The PDK used here is IHP SG13G2 with a modified .lib file: the timing, capacitance and power values were changed, while the .lef, .gds and wire RC files are unchanged. All results below are for the modified .lib, and differ from what the original PDK gives.

<file path="src/rtl/vga_pkg.sv">
// Timing constants and state encoding shared by the VGA driver and the frame monitor.
package vga_pkg;

    localparam int H_ACTIVE = 640;
    localparam int V_ACTIVE = 480;
    localparam int H_TOTAL  = 800;
    localparam int V_TOTAL  = 525;

    typedef logic [0:0] vga_state_t;

    localparam vga_state_t SEARCH = 1'b0;
    localparam vga_state_t LOCKED = 1'b1;

    function automatic logic [9:0] sat_inc10(input logic [9:0] value);
        return (value == 10'h3FF) ? value : value + 10'd1;
    endfunction

    function automatic logic [18:0] sat_inc19(input logic [18:0] value);
        return (value == 19'h7FFFF) ? value : value + 19'd1;
    endfunction

endpackage

</file>
<file path="src/rtl/vga_sync_edge.sv">
// Samples one sync line on pixel strobes and pulses when it newly becomes asserted.
module vga_sync_edge
    import vga_pkg::*;
#(
    parameter bit SYNC_ACTIVE_LOW = 1'b1
) (
    input  logic clk,
    input  logic rst,
    input  logic pix_en,
    input  logic sync,
    output logic sync_edge
);

    logic asserted;
    logic prev_asserted;

    assign asserted = SYNC_ACTIVE_LOW ? ~sync : sync;

    // History resets to the deasserted level so a sync already low at release still counts as an edge.
    always_ff @(posedge clk or posedge rst) begin
        if (rst) begin
            prev_asserted <= 1'b0;
        end else if (pix_en) begin
            prev_asserted <= asserted;
        end
    end

    assign sync_edge = pix_en & asserted & ~prev_asserted;

endmodule

</file>
<file path="src/rtl/vga_frame_monitor.sv">
// Taps the VGA output stream, recovers line/frame structure from sync edges and
// reports a per-frame signature plus geometry error flags.
module vga_frame_monitor #(
    parameter int H_ACTIVE        = vga_pkg::H_ACTIVE,
    parameter int V_ACTIVE        = vga_pkg::V_ACTIVE,
    parameter bit SYNC_ACTIVE_LOW = 1'b1
) (
    input  logic        clk,
    input  logic        rst,
    input  logic        pix_en,
    input  logic        hsync,
    input  logic        vsync,
    input  logic        blank_n,
    input  logic [7:0]  vga_r,
    input  logic [7:0]  vga_g,
    input  logic [7:0]  vga_b,
    output logic        locked,
    output logic        frame_valid,
    output logic [31:0] frame_sig,
    output logic [18:0] frame_lit,
    output logic [9:0]  frame_lines,
    output logic        line_err,
    output logic        frame_err
);

    import vga_pkg::*;

    logic        h_edge;
    logic        v_edge;
    vga_state_t  state;

    logic [9:0]  x_cnt;
    logic [9:0]  y_cnt;
    logic [31:0] sig_acc;
    logic [18:0] lit_acc;
    logic        line_active;
    logic        line_err_acc;

    logic [23:0] rgb;
    logic [9:0]  x_px;
    logic [31:0] sig_px;
    logic [18:0] lit_px;
    logic        active_px;

    logic [9:0]  x_ln;
    logic [9:0]  y_ln;
    logic        active_ln;
    logic        err_ln;

    vga_sync_edge #(
        .SYNC_ACTIVE_LOW(SYNC_ACTIVE_LOW)
    ) u_hsync_edge (
        .clk      (clk),
        .rst      (rst),
        .pix_en   (pix_en),
        .sync     (hsync),
        .sync_edge(h_edge)
    );

    vga_sync_edge #(
        .SYNC_ACTIVE_LOW(SYNC_ACTIVE_LOW)
    ) u_vsync_edge (
        .clk      (clk),
        .rst      (rst),
        .pix_en   (pix_en),
        .sync     (vsync),
        .sync_edge(v_edge)
    );

    assign rgb = {vga_r, vga_g, vga_b};

    // Pixel is folded in before any line close so a strobe carrying both still counts.
    always_comb begin
        x_px      = x_cnt;
        sig_px    = sig_acc;
        lit_px    = lit_acc;
        active_px = line_active;
        if (blank_n) begin
            x_px      = sat_inc10(x_cnt);
            sig_px    = {sig_acc[30:0], sig_acc[31]} ^ {8'h00, rgb};
            lit_px    = (rgb != 24'h0) ? sat_inc19(lit_acc) : lit_acc;
            active_px = 1'b1;
        end
    end

    // Line close runs before the frame close, so a coincident vsync sees the finished line.
    always_comb begin
        x_ln      = x_px;
        y_ln      = y_cnt;
        active_ln = active_px;
        err_ln    = line_err_acc;
        if (h_edge) begin
            x_ln      = 10'd0;
            active_ln = 1'b0;
            if (active_px) begin
                y_ln = sat_inc10(y_cnt);
                if (x_px != 10'(H_ACTIVE)) begin
                    err_ln = 1'b1;
                end
            end
        end
    end

    always_ff @(posedge clk or posedge rst) begin
        if (rst) begin
            state        <= SEARCH;
            locked       <= 1'b0;
            frame_valid  <= 1'b0;
            frame_sig    <= 32'h0;
            frame_lit    <= 19'h0;
            frame_lines  <= 10'h0;
            line_err     <= 1'b0;
            frame_err    <= 1'b0;
            x_cnt        <= 10'h0;
            y_cnt        <= 10'h0;
            sig_acc      <= 32'h0;
            lit_acc      <= 19'h0;
            line_active  <= 1'b0;
            line_err_acc <= 1'b0;
        end else begin
            frame_valid <= 1'b0;
            if (pix_en) begin
                if (state == SEARCH) begin
                    if (v_edge) begin
                        state  <= LOCKED;
                        locked <= 1'b1;
                    end
                end else if (v_edge) begin
                    frame_sig    <= sig_px;
                    frame_lit    <= lit_px;
                    frame_lines  <= y_ln;
                    line_err     <= err_ln;
                    frame_err    <= (y_ln != 10'(V_ACTIVE)) | err_ln;
                    frame_valid  <= 1'b1;
                    x_cnt        <= 10'h0;
                    y_cnt        <= 10'h0;
                    sig_acc      <= 32'h0;
                    lit_acc      <= 19'h0;
                    line_active  <= 1'b0;
                    line_err_acc <= 1'b0;
                end else begin
                    x_cnt        <= x_ln;
                    y_cnt        <= y_ln;
                    sig_acc      <= sig_px;
                    lit_acc      <= lit_px;
                    line_active  <= active_ln;
                    line_err_acc <= err_ln;
                end
            end
        end
    end

endmodule

</file>
<file path="config.mk">
export PLATFORM = ihp-sg13g2
export DESIGN_NAME = vga_frame_monitor
export DESIGN_NICKNAME = d
export VERILOG_FILES = /design/src/rtl/vga_pkg.sv /design/src/rtl/vga_sync_edge.sv /design/src/rtl/vga_frame_monitor.sv
export SDC_FILE = /design/constraint.sdc
export NUM_CORES = 1
export LEC_CHECK = 0
export BUFFER_PORTS_ARGS = -buffer_cell sg13g2_buf_2
export CAP_MARGIN = 20
export CORE_MARGIN = 17
export CORE_UTILIZATION = 40
export DETAILED_ROUTE_END_ITERATION = 8
export HOLD_SLACK_MARGIN = 0.08
export LIB_FILES = /design/modified/sg13g2_stdcell_typ_1p20V_25C.lib
export PLACE_DENSITY = 0.69
export SYNTH_ARGS = -nofsm -noshare
export SYNTH_HDL_FRONTEND = slang
export SYNTH_SLANG_ARGS = --single-unit
</file>
<file path="constraint.sdc">
create_clock -name clk -period 2.94 [get_ports clk]
set_input_delay 0.588 -clock clk [delete_from_list [all_inputs] [get_ports clk]]
set_output_delay 0.588 -clock clk [all_outputs]
set_load 0.02 [all_outputs]
</file>
<file path="ihp-sg13g2_excerpts/config.mk">
# Excerpt of ihp-sg13g2/config.mk
# A value set with ?= is a default, which the design's own settings replace.
export DONT_USE_CELLS += \
sg13g2_lgcp_1 \
sg13g2_sighold \
sg13g2_slgcp_1 \
sg13g2_dfrbp_2
export CORE_MARGIN ?= 17.5
export PLACE_DENSITY ?= 0.65
export MIN_ROUTING_LAYER    ?= Metal2
export MAX_ROUTING_LAYER    ?= Metal5
</file>
<file path="ihp-sg13g2_excerpts/tech.lef">
# Excerpt of ihp-sg13g2/lef/sg13g2_tech.lef
LAYER Metal2
  TYPE ROUTING ;
  DIRECTION VERTICAL ;
  PITCH 0.48 ;
  WIDTH 0.20 ;
END Metal2
LAYER Metal3
  TYPE ROUTING ;
  DIRECTION HORIZONTAL ;
  PITCH 0.42 ;
  WIDTH 0.20 ;
END Metal3
LAYER Metal4
  TYPE ROUTING ;
  DIRECTION VERTICAL ;
  PITCH 0.48 ;
  WIDTH 0.20 ;
END Metal4
LAYER Metal5
  TYPE ROUTING ;
  DIRECTION HORIZONTAL ;
  PITCH 0.42 ;
  WIDTH 0.20 ;
END Metal5
# Excerpt of ihp-sg13g2/lef/sg13g2_stdcell.lef
SITE CoreSite
  CLASS CORE ;
  SIZE 0.48 BY 3.78 ;
END CoreSite
</file>
<file path="ihp-sg13g2_excerpts/setRC.tcl">
# Excerpt of ihp-sg13g2/setRC.tcl
# kohm/um and pF/um, for estimates until the routed wires are extracted.
set_layer_rc -layer Metal2 -resistance 2.53519E-03 -capacitance 1.69121E-04
set_layer_rc -layer Metal3 -resistance 1.54329E-03 -capacitance 1.82832E-04
set_layer_rc -layer Metal4 -resistance 6.31424E-04 -capacitance 1.66454E-04
set_layer_rc -layer Metal5 -resistance 6.84051E-04 -capacitance 8.57431E-05
set_wire_rc -signal -resistance 2.07259E-03 -capacitance 1.73072E-04
set_wire_rc -clock -resistance 2.48603E-03 -capacitance 1.44812E-04
</file>
<file path="ihp-sg13g2_excerpts/modified/cells.lib">
/* modified .lib (not the original values) */
/* Excerpt of the modified library that the flow read. It holds, for a selection of cell families,
   the type with the most instances after synthesis of the first run. It also covers part of the
   worst setup path after layout of the first run. Some of that path's arcs have their delay table,
   with only the index points near the path's slews and loads. Where several tables fit an arc's
   edges, the slowest sets its delay; tables that set no delay on this path are left out. The other
   tables are samples, cut to their first index points. Other cells, attributes and tables are
   omitted. */
/* /design/modified/sg13g2_stdcell_typ_1p20V_25C.lib (modified) */
library (sg13g2_stdcell_typ_1p20V_25C) {
  delay_model : table_lookup;
  capacitive_load_unit (1,pf);
  leakage_power_unit : "1pW";
  time_unit : "1ns";
  voltage_unit : "1V";
  nom_voltage : 1.2;
  power_lut_template (POWER_7x7ds1) {
    variable_1 : input_transition_time;
    variable_2 : total_output_net_capacitance;
  }
  lu_table_template (TIMING_DELAY_7x7ds1) {
    variable_1 : input_net_transition;
    variable_2 : total_output_net_capacitance;
  }
  power_lut_template (passive_POWER_7x1ds1) {
    variable_1 : input_transition_time;
  }
  cell (sg13g2_a21oi_1) {
    area : 9.072;
    cell_leakage_power : 204.914;
    pin (Y) {
      direction : "output";
      function : "!((A1*A2)+B1)";
      max_capacitance : 0.3;
      internal_power () {
        related_pin : "B1";
        rise_power (POWER_7x7ds1) {
          index_1 ("0.0186, 0.0966, 0.174");
          index_2 ("0.001, 0.0234, 0.039");
          values ( \
            "0.00260164, 0.00312072, 0.00307284", \
            "0.00253268, 0.00283201, 0.00288773", \
            "0.00271133, 0.0027432, 0.00281223" \
          );
        }
      }
    }
    pin (A1) {
      direction : "input";
      capacitance : 0.00304406;
    }
    pin (A2) {
      direction : "input";
      capacitance : 0.00307998;
    }
    pin (B1) {
      direction : "input";
      capacitance : 0.00290707;
    }
  }
  cell (sg13g2_a221oi_1) {
    area : 14.5152;
    pin (Y) {
      direction : "output";
      function : "!((A1*A2)+(B1*B2)+C1)";
      max_capacitance : 0.3;
      timing () {
        related_pin : "B2";
        timing_sense : negative_unate;
        timing_type : combinational;
        when : "(A1 * !A2 * B1 * !C1)";
        cell_rise (TIMING_DELAY_7x7ds1) {
          index_1 ("0.0966, 0.174, 0.3294");
          index_2 ("0.001, 0.0234, 0.039");
          values ( \
            "0.212577, 0.52664, 0.741275", \
            "0.245683, 0.568372, 0.783267", \
            "0.296492, 0.648943, 0.867781" \
          );
        }
      }
    }
    pin (A1) {
      direction : "input";
      capacitance : 0.00299622;
    }
    pin (A2) {
      direction : "input";
      capacitance : 0.00303249;
    }
    pin (B1) {
      direction : "input";
      capacitance : 0.00295378;
    }
    pin (B2) {
      direction : "input";
      capacitance : 0.0030508;
    }
    pin (C1) {
      direction : "input";
      capacitance : 0.00288446;
    }
  }
  cell (sg13g2_and2_1) {
    area : 9.072;
    cell_leakage_power : 254.579;
    pin (X) {
      direction : "output";
      function : "(A*B)";
      max_capacitance : 0.3;
      timing () {
        related_pin : "A";
        timing_sense : positive_unate;
        timing_type : combinational;
        cell_rise (TIMING_DELAY_7x7ds1) {
          index_1 ("0.0186, 0.0966, 0.174");
          index_2 ("0.001, 0.0234");
          values ( \
            "0.0716013, 0.145889", \
            "0.106366, 0.181705", \
            "0.12918, 0.205411" \
          );
        }
      }
    }
    pin (A) {
      direction : "input";
      capacitance : 0.00213575;
    }
    pin (B) {
      direction : "input";
      capacitance : 0.00213034;
    }
  }
  cell (sg13g2_buf_1) {
    area : 7.2576;
    cell_leakage_power : 155.547;
    pin (X) {
      direction : "output";
      function : "A";
      max_capacitance : 0.3;
      timing () {
        related_pin : "A";
        timing_sense : positive_unate;
        timing_type : combinational;
        cell_rise (TIMING_DELAY_7x7ds1) {
          index_1 ("0.0186, 0.0966, 0.174");
          index_2 ("0.001, 0.0234");
          values ( \
            "0.053677, 0.12454", \
            "0.0896122, 0.161166", \
            "0.112091, 0.184441" \
          );
        }
      }
    }
    pin (A) {
      direction : "input";
      capacitance : 0.00208232;
    }
  }
  cell (sg13g2_dfrbpq_1) {
    area : 48.9888;
    cell_leakage_power : 1209.92;
    pin (Q) {
      direction : "output";
      function : "IQ";
      max_capacitance : 0.3;
      timing () {
        related_pin : "CLK";
        timing_sense : non_unate;
        timing_type : rising_edge;
        cell_rise (TIMING_DELAY_7x7ds1) {
          index_1 ("0.0186, 0.0966, 0.174");
          index_2 ("0.001, 0.0234, 0.039");
          values ( \
            "0.161001, 0.228203, 0.272818", \
            "0.199699, 0.267493, 0.312228", \
            "0.226139, 0.293807, 0.338531" \
          );
        }
      }
    }
    pin (CLK) {
      direction : "input";
      capacitance : 0.00271429;
      internal_power () {
        rise_power (passive_POWER_7x1ds1) {
          index_1 ("0.0186, 0.0966, 0.174");
          values ( \
            "0.010384, 0.0100209, 0.0100457" \
          );
        }
      }
    }
    pin (D) {
      direction : "input";
      capacitance : 0.00139123;
    }
    pin (RESET_B) {
      direction : "input";
      capacitance : 0.00498493;
    }
    ff (IQ,IQN) {
      clear : "RESET_B'";
      clocked_on : "CLK";
      next_state : "D";
    }
  }
  cell (sg13g2_inv_1) {
    area : 5.4432;
    cell_leakage_power : 89.4645;
    pin (Y) {
      direction : "output";
      function : "!(A)";
      max_capacitance : 0.3;
      timing () {
        related_pin : "A";
        timing_sense : negative_unate;
        timing_type : combinational;
        cell_rise (TIMING_DELAY_7x7ds1) {
          index_1 ("0.0186, 0.0966");
          index_2 ("0.001, 0.0234");
          values ( \
            "0.0201534, 0.083199", \
            "0.0390367, 0.124831" \
          );
        }
      }
    }
    pin (A) {
      direction : "input";
      capacitance : 0.00301082;
    }
  }
  cell (sg13g2_mux2_1) {
    area : 18.144;
    cell_leakage_power : 357.192;
    pin (X) {
      direction : "output";
      function : "(!S*A0)+(S*A1)";
      max_capacitance : 0.3;
      timing () {
        related_pin : "A0";
        timing_sense : positive_unate;
        timing_type : combinational;
        cell_rise (TIMING_DELAY_7x7ds1) {
          index_1 ("0.0186, 0.0966, 0.174");
          index_2 ("0.001, 0.0234, 0.039");
          values ( \
            "0.102647, 0.1944, 0.252074", \
            "0.148788, 0.240974, 0.298773", \
            "0.180187, 0.273533, 0.331518" \
          );
        }
      }
    }
    pin (A0) {
      direction : "input";
      capacitance : 0.00269713;
    }
    pin (A1) {
      direction : "input";
      capacitance : 0.00279807;
    }
    pin (S) {
      direction : "input";
      capacitance : 0.0048988;
    }
  }
  cell (sg13g2_nand2_1) {
    area : 7.2576;
    cell_leakage_power : 90.9951;
    pin (Y) {
      direction : "output";
      function : "!(A*B)";
      max_capacitance : 0.3;
    }
    pin (A) {
      direction : "input";
      capacitance : 0.00222217;
    }
    pin (B) {
      direction : "input";
      capacitance : 0.00229315;
    }
  }
  cell (sg13g2_nand2b_1) {
    area : 9.072;
    pin (Y) {
      direction : "output";
      function : "!(!A_N*B)";
      max_capacitance : 0.3;
      timing () {
        related_pin : "B";
        timing_sense : negative_unate;
        timing_type : combinational;
        cell_fall (TIMING_DELAY_7x7ds1) {
          index_1 ("0.0966, 0.174, 0.3294");
          index_2 ("0.0234, 0.039, 0.0648");
          values ( \
            "0.235152, 0.325986, 0.474425", \
            "0.278363, 0.373723, 0.524244", \
            "0.349678, 0.456723, 0.617786" \
          );
        }
      }
    }
    pin (A_N) {
      direction : "input";
      capacitance : 0.00172648;
    }
    pin (B) {
      direction : "input";
      capacitance : 0.00232953;
    }
  }
  cell (sg13g2_nand4_1) {
    area : 10.8864;
    pin (Y) {
      direction : "output";
      function : "!(A*B*C*D)";
      max_capacitance : 0.3;
      timing () {
        related_pin : "A";
        timing_sense : negative_unate;
        timing_type : combinational;
        cell_fall (TIMING_DELAY_7x7ds1) {
          index_1 ("0.0186, 0.0966, 0.174, 0.3294");
          index_2 ("0.0234, 0.039, 0.0648");
          values ( \
            "0.330694, 0.502201, 0.785376", \
            "0.377301, 0.549451, 0.833311", \
            "0.423843, 0.597076, 0.881049", \
            "0.507954, 0.689805, 0.976584" \
          );
        }
      }
    }
    pin (A) {
      direction : "input";
      capacitance : 0.00221069;
    }
    pin (B) {
      direction : "input";
      capacitance : 0.00231796;
    }
    pin (C) {
      direction : "input";
      capacitance : 0.00233238;
    }
    pin (D) {
      direction : "input";
      capacitance : 0.00230949;
    }
  }
  cell (sg13g2_nor2_1) {
    area : 7.2576;
    cell_leakage_power : 97.0205;
    pin (Y) {
      direction : "output";
      function : "!(A+B)";
      max_capacitance : 0.3;
      timing () {
        related_pin : "B";
        timing_sense : negative_unate;
        timing_type : combinational;
        cell_fall (TIMING_DELAY_7x7ds1) {
          index_1 ("0.174, 0.3294, 0.6408");
          index_2 ("0.001, 0.0234, 0.039");
          values ( \
            "0.0932696, 0.263608, 0.338901", \
            "0.117766, 0.351506, 0.448543", \
            "0.149324, 0.480142, 0.61231" \
          );
        }
      }
    }
    pin (A) {
      direction : "input";
      capacitance : 0.00288865;
    }
    pin (B) {
      direction : "input";
      capacitance : 0.00277311;
    }
  }
  cell (sg13g2_nor2_2) {
    area : 10.8864;
    pin (Y) {
      direction : "output";
      function : "!(A+B)";
      max_capacitance : 0.3;
      timing () {
        related_pin : "B";
        timing_sense : negative_unate;
        timing_type : combinational;
        cell_rise (TIMING_DELAY_7x7ds1) {
          index_1 ("0.174, 0.3294, 0.6408, 1.263");
          index_2 ("0.001, 0.0234");
          values ( \
            "0.10627, 0.276358", \
            "0.131315, 0.350545", \
            "0.164198, 0.455749", \
            "0.207493, 0.592464" \
          );
        }
      }
    }
    pin (A) {
      direction : "input";
      capacitance : 0.00551315;
    }
    pin (B) {
      direction : "input";
      capacitance : 0.0053241;
    }
  }
  cell (sg13g2_o21ai_1) {
    area : 9.072;
    cell_leakage_power : 154.501;
    pin (Y) {
      direction : "output";
      function : "!((A1+A2)*B1)";
      max_capacitance : 0.3;
      timing () {
        related_pin : "A1";
        timing_sense : negative_unate;
        timing_type : combinational;
        cell_rise (TIMING_DELAY_7x7ds1) {
          index_1 ("0.0186, 0.0966, 0.174");
          index_2 ("0.001, 0.0234, 0.039");
          values ( \
            "0.0808782, 0.270589, 0.400491", \
            "0.115371, 0.309799, 0.440043", \
            "0.1378, 0.343356, 0.474077" \
          );
        }
      }
      internal_power () {
        related_pin : "B1";
        rise_power (POWER_7x7ds1) {
          index_1 ("0.0186, 0.0966");
          index_2 ("0.001, 0.0234");
          values ( \
            "0.0022785, 0.00296946", \
            "0.00207216, 0.00265191" \
          );
        }
      }
    }
    pin (A1) {
      direction : "input";
      capacitance : 0.00269724;
    }
    pin (A2) {
      direction : "input";
      capacitance : 0.00267248;
    }
    pin (B1) {
      direction : "input";
      capacitance : 0.0025677;
    }
  }
  cell (sg13g2_or2_1) {
    area : 9.072;
    cell_leakage_power : 218.3;
    pin (X) {
      direction : "output";
      function : "(A+B)";
      max_capacitance : 0.3;
      timing () {
        related_pin : "A";
        timing_sense : positive_unate;
        timing_type : combinational;
        cell_rise (TIMING_DELAY_7x7ds1) {
          index_1 ("0.0186, 0.0966, 0.174");
          index_2 ("0.001, 0.0234");
          values ( \
            "0.0918777, 0.199416", \
            "0.152455, 0.260846", \
            "0.19152, 0.301328" \
          );
        }
      }
    }
    pin (A) {
      direction : "input";
      capacitance : 0.00259219;
    }
    pin (B) {
      direction : "input";
      capacitance : 0.00241198;
    }
  }
  cell (sg13g2_xnor2_1) {
    area : 14.5152;
    cell_leakage_power : 260.988;
    pin (Y) {
      direction : "output";
      function : "!(A^B)";
      max_capacitance : 0.3;
      timing () {
        related_pin : "A";
        timing_sense : non_unate;
        timing_type : combinational;
        cell_rise (TIMING_DELAY_7x7ds1) {
          index_1 ("0.0186, 0.0966, 0.174");
          index_2 ("0.001, 0.0234, 0.039");
          values ( \
            "0.0875777, 0.300128, 0.444919", \
            "0.13192, 0.351919, 0.497295", \
            "0.159466, 0.396651, 0.543283" \
          );
        }
      }
    }
    pin (A) {
      direction : "input";
      capacitance : 0.00550935;
    }
    pin (B) {
      direction : "input";
      capacitance : 0.00498654;
    }
  }
}
</file>
The following results are with the modified .lib, not the original.
# Cells and area after synthesis of the first run, for the excerpt's cell types
# synth_cell_usage
lib_cell,count,total_area_um2
dfrbpq_1,141,6907.4
a21oi_1,102,925.3
o21ai_1,92,834.6
nand2_1,72,522.5
nor2_1,72,522.5
inv_1,70,381.0
buf_1,55,399.2
xnor2_1,29,420.9
and2_1,22,199.6
nand4_1,11,119.8
nand2b_1,8,72.6
a221oi_1,7,101.6
or2_1,7,63.5
mux2_1,5,90.7
nor2_2,3,32.7
types not in the excerpt (16),138,1479.6
total,834,13073.7

# Worst setup path after layout of the first run, arc by arc
# Loads are pin plus wire capacitance. Wire resistance can move a delay away from a plain table lookup.
# layout_path_start
path_type,register -> register
launch_clock_arrival_ns,0.3867
# layout_path_arcs
lib_cell,arc,edge_in_out,wire_delay_in_ns,in_slew_ns,load_pF,cell_delay_ns,t_out_ns
dfrbpq_1,CLK -> Q,rise -> rise,0.0000,0.0297,0.0349,0.2666,0.6533
nand4_1,A -> Y,rise -> fall,0.0004,0.1513,0.0244,0.4212,1.0748
nor2_2,B -> Y,fall -> rise,0.0005,0.4132,0.0228,0.3724,1.4477
nand2b_1,B -> Y,rise -> fall,0.0003,0.3124,0.0314,0.3960,1.8440
nor2_2,B -> Y,fall -> rise,0.0005,0.3070,0.0189,0.2973,2.1418
nor2_1,B -> Y,rise -> fall,0.0001,0.2510,0.0153,0.2340,2.3759
a221oi_1,B2 -> Y,fall -> rise,0.0002,0.1756,0.0039,0.2880,2.6641
# layout_capture
arrival_ns,2.6641
required_ns,3.1503
slack_ns,0.4862

The following results are with the modified .lib, not the original.
==> impl_metrics.py, run 1 <==
metrics = {
    "hold_path": {
        "hp-class": "reg2reg",
        "hold_end": "frame_lines[7]",
        "holdPathStages": 2,
        "worstHoldStart": "frame_lines[7]",
    },
    "sta": {
        "fmax_mhz": 408,
        "maxSlewViolCount": 0,
        "rsz0062_at_grt": "false",
        "period_share": 0.835,
        "skew_ns": 0.00686,
        "setup_ws_ns": 0.486,
        "timing.hold.ws_ns": 0.307,
        "setup_tns_ns": 0,
        "finalHoldViolations": 0,
        "finalSetupViolations": 0,
        "drv_fanout": 1,
        "period_needed_ns": 2.45,
        "worst_pin_slew_ns": 0.565,
        "slew_headroom": 0.775,
    },
    "cts": {
        "clk_pin_slew_worst_paths_ns": 0.03,
        "cts.sinks": 141,
        "clock_path_buffers": 3,
        "cts_setup_buffers": 0,
        "cts_buffers": 49,
        "clk_latency_ns": 0.39,
        "cts_resized": 0,
        "cts_root_buffer": "buf_8",
        "cts_tree": "built",
        "cts_hold_buffers": 0,
        "cts_max_level": 5,
    },
    "placed_design": {
        "gp_congestion": 0.479,
        "port_buffers": 94,
        "pre_cts_ws_ns": 0.312,
        "dp_hpwl_mm": 19.9,
    },
    "worst_setup_path": {
        "reg2reg_setup_slack_ns": 0.49,
        "worst_setup_path_start_kind": "flip-flop",
        "r2r_cells": 6,
        "critPathMaxFanout": 8,
        "critPathRequiredTime_ns": 3.15,
        "crit_path_end_kind": "flip-flop",
        "critPathArrivalTime_ns": 2.66,
        "worst-setup-path-type": "reg2reg",
        "reg2reg_from": "lit_acc[8]",
        "r2r_end": "lit_acc[3]",
    },
    "floorplanning": {
        "ios": 95,
        "num_rows": 47,
        "tapCellCount": 0,
        "core_mm2": 0.0321,
        "chipWidth_um": 215,
        "start_util": 0.408,
        "die_h_um": 215,
        "die_area_mm2": 0.0461,
    },
    "cells_and_area": {
        "post-route-util": 0.488,
        "multi_input_area_mm2": 0.00526,
        "area_delta_synth_final_pct": 19.6,
        "fillCellCount": 1895,
        "regArea_mm2": 0.00691,
        "drive_gt1_frac": 0.153,
        "diodes": 0,
        "nNetsFinal": 1035,
    },
    "pwr": {
        "ir_drop_v": 0.00473,
        "leakage_nw": 1460,
        "pwr_density_cell_mw_per_mm2": 342,
    },
    "synth": {
        "synth.net_count": 864,
        "yosysTopAreaCellShare": 0.528,
        "yosys.area.top_type": "dfrbpq_1",
        "synthTopCellsByArea": "dfrbpq_1 (53%), a21oi_1 (7.1%), o21ai_1 (6.4%)",
        "synth-seq-cells": 141,
        "synth.avg_cell_area_um2": 15.7,
        "yosysSeqAreaShare": 0.528,
        "syn_inst": 834,
        "synth_area_mm2": 0.0131,
        "yosysWarnings": 1,
        "yosysUniqueCellTypes": 31,
    },
    "job": {
        "max_cap_viol_count": 0,
    },
    "route": {
        "drt_wl_total_mm": 26.1,
        "drc": 0,
        "via_per_inst": 6.17,
        "drt_pass1_iterations": 4,
        "wire_per_inst_um": 25.7,
        "detail-route-antenna-nets": 0,
        "num_vias": 6268,
        "drt_iter0_drc": 373,
    },
    "run_status": {
        "status": "complete, but fails checks",
        "violations": "max-fanout violations",
    },
    "global_routing": {
        "grt_use_total": 0.0764,
        "grt_remaining_overflow": 0,
        "grt_pass1_vias": 6414,
        "grt_max_degree": 17,
        "antenna_found_initial": 0,
        "grt_pass1_wl_mm": 41.4,
    },
}
critical path: stages, from the launching register on:
cell and delay, ns:
dfrbpq_1 0.27, nand4_1 0.42, nor2_2 0.37, nand2b_1 0.40
nor2_2 0.30, nor2_1 0.23, a221oi_1 0.29
layout by cell type, fill, tap and decap left out, drive strengths merged, types with 2 or more instances in the layout:
| cell type | netlist | layout |
|---|---|---|
| buf | 64 | 233 |
| dfrbpq | 141 | 141 |
| a21oi | 102 | 102 |
| o21ai | 92 | 92 |
| inv | 70 | 83 |
| nor2 | 75 | 75 |
| nand2 | 72 | 72 |
| xnor2 | 29 | 29 |
| nor2b | 28 | 28 |
| a22oi | 24 | 24 |
| and2 | 22 | 22 |
| nor3 | 22 | 22 |
| nand3 | 19 | 19 |
| nor4 | 16 | 16 |
| nand4 | 11 | 11 |
| a21o | 10 | 10 |
| nand2b | 8 | 8 |
| or2 | 7 | 7 |
| a221oi | 7 | 7 |
| mux2 | 5 | 5 |
| and4 | 4 | 4 |
| or3 | 2 | 2 |
| and3 | 2 | 2 |
stage by stage:
step           cell area [um^2]  std cells  total power, mW
4_1_cts                   15600       1016             5.39
2_1_floorplan             13100        834             3.28
3_3_place_gp              14100        954             3.52
3_5_place_dp              14100        954             3.53
6_report                  15600       1016             5.36
5_1_grt                   15600       1016             5.58
routing by layer:
layer | track usage | routed length (um)
Metal3 | 0.118 | 11300
Metal2 | 0.195 | 14200
Metal4 | 0 | 545
Metal5 | 0 | 12
cell type report:
| cell class | count | share of cell area |
|---|---|---|
| clock buffers | 49 | 0.0962 |
| inverters | 70 | 0.0245 |
| clock inverters | 13 | 0.00452 |
| multi-input cells | 559 | 0.336 |
| flip-flops and latches | 141 | 0.442 |
| repair buffers | 184 | 0.0969 |
state kept, by name (all words and copies together) (netlist names):
name	count
u_hsync_edge.prev_asserted	1
frame_valid	1
line_err_acc	1
state	1
frame_lines	10
line_active	1
frame_sig	32
line_err	1
u_vsync_edge.prev_asserted	1
lit_acc	19
sig_acc	32
locked	1
frame_lit	19
frame_err	1
y_cnt	10
x_cnt	10
logic make-up (layout without fill, tap and decap cells):
logic type                Yosys count  count (layout)  synth area share
AOI/OAI and AO/OA                 235             235             0.172
xor gates and xnor gates           29              29            0.0322
buffers and inverters             134             316            0.0694
DFF                               141             141             0.528
muxes                               5               5           0.00694
and+or+nand+nor                   290             290             0.191
worst max-delay path by stage:
stage,start,endpoint,slack [ns],cells past startpoint
after floorplan,blank_n,frame_lit[17],0.79,8
after global placement,vga_g[2],frame_lit[17],0.36,8
after detailed placement,vga_g[2],frame_lit[17],0.31,8
after CTS,lit_acc[8],frame_lit[9],0.50,6
after global routing,lit_acc[8],lit_acc[3],0.23,6
final,lit_acc[8],lit_acc[3],0.49,6
cell usage after synthesis (all sizes together):
master    n
nand3    19
nor2     75
or3       2
a221oi    7
nor2b    28
nand2b    8
nand2    72
and4      4
and3      2
nor4     16
and2     22
nor3     22
a21o     10
xnor2    29
or2       7
mux2      5
buf      64
nand4    11
o21ai    92
nand3b    1
or4       1
a22oi    24
inv      70
dfrbpq  141
a21oi   102
power by group:
part	total [mW]	internal [mW]	switching, mW
Sequential	2.91	2.78	0.124
Combinational	0.589	0.213	0.375
Clock	1.86	1.19	0.674
(Power assumes the default switching activity.)
==> run 2, diff against run 1 <==
ABC_AREA = 1   (was default)
PLACE_DENSITY = 0.67   (was 0.69)
clock period = 2.5 ns   (was 2.94 ns; I/O delays follow)
The following results are with the modified .lib, not the original.
==> run 2 against run 1 <==
  * The run still ends with max-fanout violations unresolved
  * First-iteration DRC count decreased by 43%
  * Wire length decreased by 6.4%
  * Final cell count increased by 3.3%
  * Via count decreased by 6.5%
  * Area after synthesis about the same
  * Total power increased by 23%
  * Largest power group unchanged
  * Flip-flop and latch count unchanged
==> impl_metrics.py, run 2 <==
metrics = {
    "route": {
        "drt_iter0_drc": 212,
        "via_per_inst": 5.58,
        "metal2Wirelength_mm": 12.9,
        "wl_metal3_mm": 11.4,
        "num_vias": 5863,
        "drt_wl_total_mm": 24.5,
        "topRoutingLayerUsed": "Metal4",
        "drt_pass1_iterations": 4,
        "drc": 0,
        "detail-route-antenna-nets": 0,
        "metal4_length_um": 238,
        "wire_per_inst_um": 23.3,
    },
    "synth": {
        "yosysSeqAreaShare": 0.529,
        "synth.avg_cell_area_um2": 15.2,
        "synth-seq-cells": 141,
        "yosysTopAreaCellShare": 0.529,
        "yosys.area.top_type": "dfrbpq_1",
        "syn_inst": 857,
        "synth.net_count": 887,
        "ys.flop_type": "dfrbpq_1",
        "synth_common_cells": "nand2_1 (232), dfrbpq_1 (141), o21ai_1 (135), inv_1 (130), mux2_1 (39)",
        "yosysUniqueCellTypes": 26,
        "yosysWarnings": 1,
        "yosysMostFrequentCell": "nand2_1",
        "synthTopCellsByArea": "dfrbpq_1 (53%), nand2_1 (13%), o21ai_1 (9.4%)",
        "synth_area_mm2": 0.0131,
    },
    "cts": {
        "clk_pin_slew_worst_paths_ns": 0.03,
        "cts_setup_buffers": 0,
        "cts_buffers": 49,
        "cts_root_buffer": "buf_8",
        "cts_tree": "built",
        "clk_latency_ns": 0.39,
        "cts.sinks": 141,
        "cts_hold_buffers": 0,
        "cts_resized": 0,
        "clock_path_buffers": 3,
        "cts_max_level": 5,
    },
    "worst_setup_path": {
        "cp_slowest_cell": "nand3_1",
        "critical_path.startpoint": "vga_b[1]",
        "r2r_cells": 11,
        "reg2reg_from": "x_cnt[1]",
        "worstPathCellList": "buf_2 > nor2_1 > nand2_1 > nor2_1 > nand3_1 > nand2_1 > inv_1 > buf_1 > nand2_1 > xnor2_1 > nand2_1 > inv_1 > o21ai_1",
        "worst-setup-path-type": "in2reg",
        "critPathMaxFanout": 8,
        "critPathArrivalTime_ns": 2.32,
        "cp_common_cell": "nand2_1",
        "crit_path_end_kind": "flip-flop",
        "slowest_delay_ns": 0.27,
        "critPathRequiredTime_ns": 2.76,
        "worst_setup_path_start_kind": "primary input",
    },
    "hold_path": {
        "hp-class": "reg2reg",
        "holdPathStages": 2,
        "worstHoldStart": "locked",
    },
    "placed_design": {
        "gp_congestion": 0.472,
        "dp.cells": 988,
        "dp_hpwl_mm": 18.6,
        "pre_cts_ws_ns": 0.0263,
        "port_buffers": 94,
    },
    "pwr": {
        "p_comb_frac": 0.129,
        "p_sw_frac": 0.221,
        "ir_drop_v": 0.00769,
        "leakage_nw": 1450,
        "p_total_mw": 6.60,
        "pwr_density_cell_mw_per_mm2": 420,
        "pwr-share-clk": 0.331,
        "power_frac_seq": 0.540,
        "intPower_mw": 5.14,
        "p_sw_mw": 1.46,
    },
    "floorplanning": {
        "tapCellCount": 0,
        "die_h_um": 215,
        "start_util": 0.409,
        "num_rows": 47,
        "chipWidth_um": 215,
        "die_area_mm2": 0.0461,
        "ios": 95,
        "core_mm2": 0.0320,
    },
    "sta": {
        "slew_headroom": 0.851,
        "setup_ws_ns": 0.441,
        "finalSetupViolations": 0,
        "finalHoldViolations": 0,
        "period_share": 0.824,
        "skew_ns": 0.00703,
        "rsz0062_at_grt": "false",
        "drv_fanout": 1,
        "worst_pin_slew_ns": 0.373,
        "fmax_mhz": 486,
        "setup_tns_ns": 0,
        "period_needed_ns": 2.06,
        "maxSlewViolCount": 0,
    },
    "global_routing": {
        "grt_remaining_overflow": 0,
        "grt_pass1_wl_mm": 39.1,
        "antenna_found_initial": 0,
        "grt_pass1_vias": 6218,
        "grt_max_degree": 17,
        "grt_use_total": 0.0724,
    },
    "cells_and_area": {
        "top_regs": "frame_sig: 32 flops, sig_acc: 32 flops",
        "drive_gt1_frac": 0.154,
        "diodes": 0,
        "most-common-layout-cells": "nand2_1 (232), inv_1 (142), dfrbpq_1 (141)",
        "area_delta_synth_final_pct": 20.4,
        "post-route-util": 0.492,
        "nNetsFinal": 1069,
        "fillCellCount": 1869,
        "layout.cells.most_common": "nand2_1",
        "layoutNonFillerInstCount": 1050,
    },
    "run_status": {
        "violations": "max-fanout violations",
        "status": "complete, but fails checks",
    },
    "job": {
        "max_cap_viol_count": 0,
    },
}
-- run 2: cell count changes in the layout (fill, tap and decap cells not counted), sizes merged, moves of 18 or more --
cell   previous run  this run
and2             22         2
inv              83       147
nor3             22         4
mux2              5        39
nor2             75        23
nor2b            28         0
a21oi           102         0
o21ai            92       135
nand2            72       239
a22oi            24         1
-- run 2: cell families after synthesis --
kind of cell              Yosys count  synth area share
buffers and inverters             173            0.0817
muxes                              39            0.0542
and+or+nand+nor                   331             0.200
xor gates and xnor gates           33            0.0367
AOI/OAI and AO/OA                 140            0.0985
DFF                               141             0.529
-- run 2: area by class of cell --
cell class	instances	area [um^2]	share of cell area
clock buffer	49	1500	0.0957
timing repair buffer	170	1420	0.0900
sequential	141	6910	0.439
inverter	134	738	0.0470
multi-input combinational	543	5090	0.324
clock inverter	13	70.8	0.00450
-- run 2: final timing paths --
check                           slack (ns)            end
worst max register to register        0.58      frame_err
min in group asynchronous             0.41    sig_acc[25]
worst min register to register        0.30         locked
worst max-delay path                  0.44  frame_lit[12]
max in group asynchronous             1.37     lit_acc[5]
worst min-delay path                  0.30         locked
-- run 2: metal layers --
| layer | up-vias | global-route usage |
|---|---|---|
| Metal1 | 3189 | - |
| Metal2 | 2621 | 0.172 |
| Metal3 | 53 | 0.122 |
| Metal4 | 0 | 0 |
| Metal5 | - | 0 |
-- run 2: critical path, delay by kind of cell --
| kind | cells | cell delay, ns |
|---|---|---|
| buffers and inverters | 4 | 0.42 |
| xor gates and xnor gates | 1 | 0.16 |
| and+or+nand+nor | 7 | 1.17 |
| AOI/OAI and AO/OA | 1 | 0.06 |
-- run 2: metrics by stage --
step	instance area, um^2	hold slack (ns)
floorplan	13100	0.283
global placement	14200	0.289
detailed placement	14200	0.294
CTS	15700	0.296
global route	15700	0.290
finish	15700	0.298
-- run 2: power by group through the flow --
stage	clock, mW	combinational, mW	sequential (mW)
after floorplan	0	0.406	3.70
after global placement	0	0.854	3.59
after detailed placement	0	0.862	3.59
after CTS	2.22	0.870	3.57
after global routing	2.33	0.953	3.60
final	2.19	0.851	3.56
==> run 3, diff against run 2 <==
clock period = 1.9 ns   (was 2.5 ns; I/O delays follow)
The following results are with the modified .lib, not the original.
==> run 3 against run 2 <==
  * The flow still finishes with violations (max-fanout violations)
  * Total power grew 33%
  * Clock-buffer cell count is the same
  * Register-to-register slack lost 0.54 ns
==> impl_metrics.py, run 3 (synthesized netlist as in run 2, its figures left out) <==
metrics = {
    "cells_and_area": {
        "nNetsFinal": 1185,
        "diodes": 0,
        "design_area_mm2": 0.0168,
        "top_regs": "frame_sig: 32 flops, sig_acc: 32 flops",
        "layout.cells.most_common": "nand2_1",
        "post-route-util": 0.526,
        "fillCellCount": 1833,
        "most-common-layout-cells": "nand2_1 (209), buf_1 (170), dfrbpq_1 (137)",
        "area_delta_synth_final_pct": 28.8,
        "drive_gt1_frac": 0.192,
        "regArea_mm2": 0.00691,
        "multi_input_area_mm2": 0.00520,
    },
    "placed_design": {
        "placed_cell_area_mm2": 0.0148,
        "gp_congestion": 0.474,
        "port_buffers": 94,
        "dp_hpwl_mm": 19.0,
    },
    "floorplanning": {
        "start_util": 0.409,
        "num_rows": 47,
        "die_area_mm2": 0.0461,
        "core_mm2": 0.0320,
        "tapCellCount": 0,
        "ios": 95,
        "die_h_um": 215,
        "chipWidth_um": 215,
    },
    "hold_path": {
        "worstHoldStart": "vsync",
        "hp-class": "in2reg",
    },
    "worst_setup_path": {
        "critPathArrivalTime_ns": 2.13,
        "critPathCapture": "frame_lit[18]",
        "reg2reg_setup_slack_ns": 0.04,
        "worst-setup-path-type": "reg2reg",
        "critical_path.startpoint": "lit_acc[4]",
        "crit_path_end_kind": "flip-flop",
        "critPathRequiredTime_ns": 2.16,
        "reg2reg_from": "lit_acc[4]",
        "r2r_end": "frame_lit[18]",
        "r2r_cells": 12,
        "worst_setup_path_start_kind": "flip-flop",
        "critPathMaxFanout": 2,
    },
    "global_routing": {
        "grt_pass1_wl_mm": 40.8,
        "grt_remaining_overflow": 0,
        "grt_pass1_vias": 6568,
        "antenna_found_initial": 0,
        "grt_max_degree": 17,
        "grt_use_total": 0.0746,
    },
    "sta": {
        "fmax_mhz": 536,
        "period_share": 0.981,
        "rsz0062_at_grt": "true",
        "slew_headroom": 0.855,
        "skew_ns": 0.00826,
        "maxSlewViolCount": 0,
        "finalHoldViolations": 0,
        "period_needed_ns": 1.86,
        "finalSetupViolations": 0,
        "worst_pin_slew_ns": 0.363,
        "drv_fanout": 1,
    },
    "route": {
        "wl_metal3_mm": 11.4,
        "num_vias": 6285,
        "wire_per_inst_um": 22.0,
        "via_per_inst": 5.39,
        "metal2Wirelength_mm": 13.7,
        "metal4_length_um": 539,
        "detail-route-antenna-nets": 0,
        "drt_wl_total_mm": 25.6,
        "drt_pass1_iterations": 4,
        "drc": 0,
        "drt_iter0_drc": 256,
    },
    "pwr": {
        "ir_drop_v": 0.0166,
        "pwr_density_cell_mw_per_mm2": 520,
        "leakage_nw": 1380,
    },
    "cts": {
        "cts_hold_buffers": 0,
        "clock_path_buffers": 3,
        "cts_tree": "built",
        "clk_latency_ns": 0.39,
        "cts_max_level": 5,
        "cts_root_buffer": "buf_8",
        "clk_pin_slew_worst_paths_ns": 0.03,
        "cts_buffers": 49,
        "cts.sinks": 141,
    },
    "run_status": {
        "violations": "max-fanout violations",
        "status": "complete, but fails checks",
    },
    "job": {
        "max_cap_viol_count": 0,
    },
}
## run 3: repair_timing
| action | 4_1_cts | 5_1_grt |
|---|---|---|
| setup endpoints to repair | 3 | 39 |
| resized for setup | 2 | 46 |
| setup buffers | 21 | 25 |
| pin swaps | 4 | 29 |
## run 3: cell type report
| type | instances | share of cell area |
|---|---|---|
| Sequential cell | 141 | 0.411 |
| Multi-Input combinational cell | 543 | 0.309 |
| Timing Repair Buffer | 286 | 0.141 |
| Clock buffer | 49 | 0.0894 |
| Inverter | 134 | 0.0451 |
| Clock inverter | 13 | 0.00420 |
## run 3: through the flow
step | setup WS, ns | hold WS, ns | power [mW] | std cells | setup TNS, ns
final | 0.0358 | 0.210 | 8.76 | 1166 | 0
after global routing | -0.159 | 0.191 | 9.14 | 1166 | -2.08
after CTS | 0.0244 | 0.189 | 8.80 | 1150 | 0
after detailed placement | -0.171 | 0.296 | 5.90 | 1067 | -2.69
after global placement | -0.120 | 0.288 | 5.87 | 1067 | -2.15
after floorplan | 0.117 | 0.283 | 5.41 | 857 | 0
## run 3: routing by layer
| metal | up-vias | share of wire | track usage |
|---|---|---|---|
| Metal5 | - | 0 | 0 |
| Metal4 | 0 | 0.021 | 0.000573 |
| Metal3 | 83 | 0.44 | 0.123 |
| Metal2 | 2766 | 0.54 | 0.181 |
| Metal1 | 3436 | - | - |
## run 3: critical path: stages, from the launching register on
cell      delay, ns
dfrbpq_2       0.19
nand3_1        0.16
buf_1          0.12
nor3_2         0.15
nand2_2        0.12
inv_2          0.06
nand2_2        0.10
nor3_2         0.19
and2_1         0.16
nand3_1        0.13
o21ai_1        0.18
nand2_2        0.13
nand2_2        0.06
## run 3: where the power goes
group / total (mW) / switching, mW / internal (mW)
Sequential: 4.69 / 0.206 / 4.48
Clock: 2.88 / 1.05 / 1.84
Combinational: 1.18 / 0.704 / 0.480
Total: 8.76 / 1.96 / 6.80
## run 3: worst min path at each step
stage / end / depth (start not counted)
6_report: u_vsync_edge.prev_asserted / 4
5_1_grt: u_vsync_edge.prev_asserted / 4
4_1_cts: u_vsync_edge.prev_asserted / 4
3_5_place_dp: locked / 2
3_3_place_gp: locked / 2
2_1_floorplan: u_hsync_edge.prev_asserted / 2
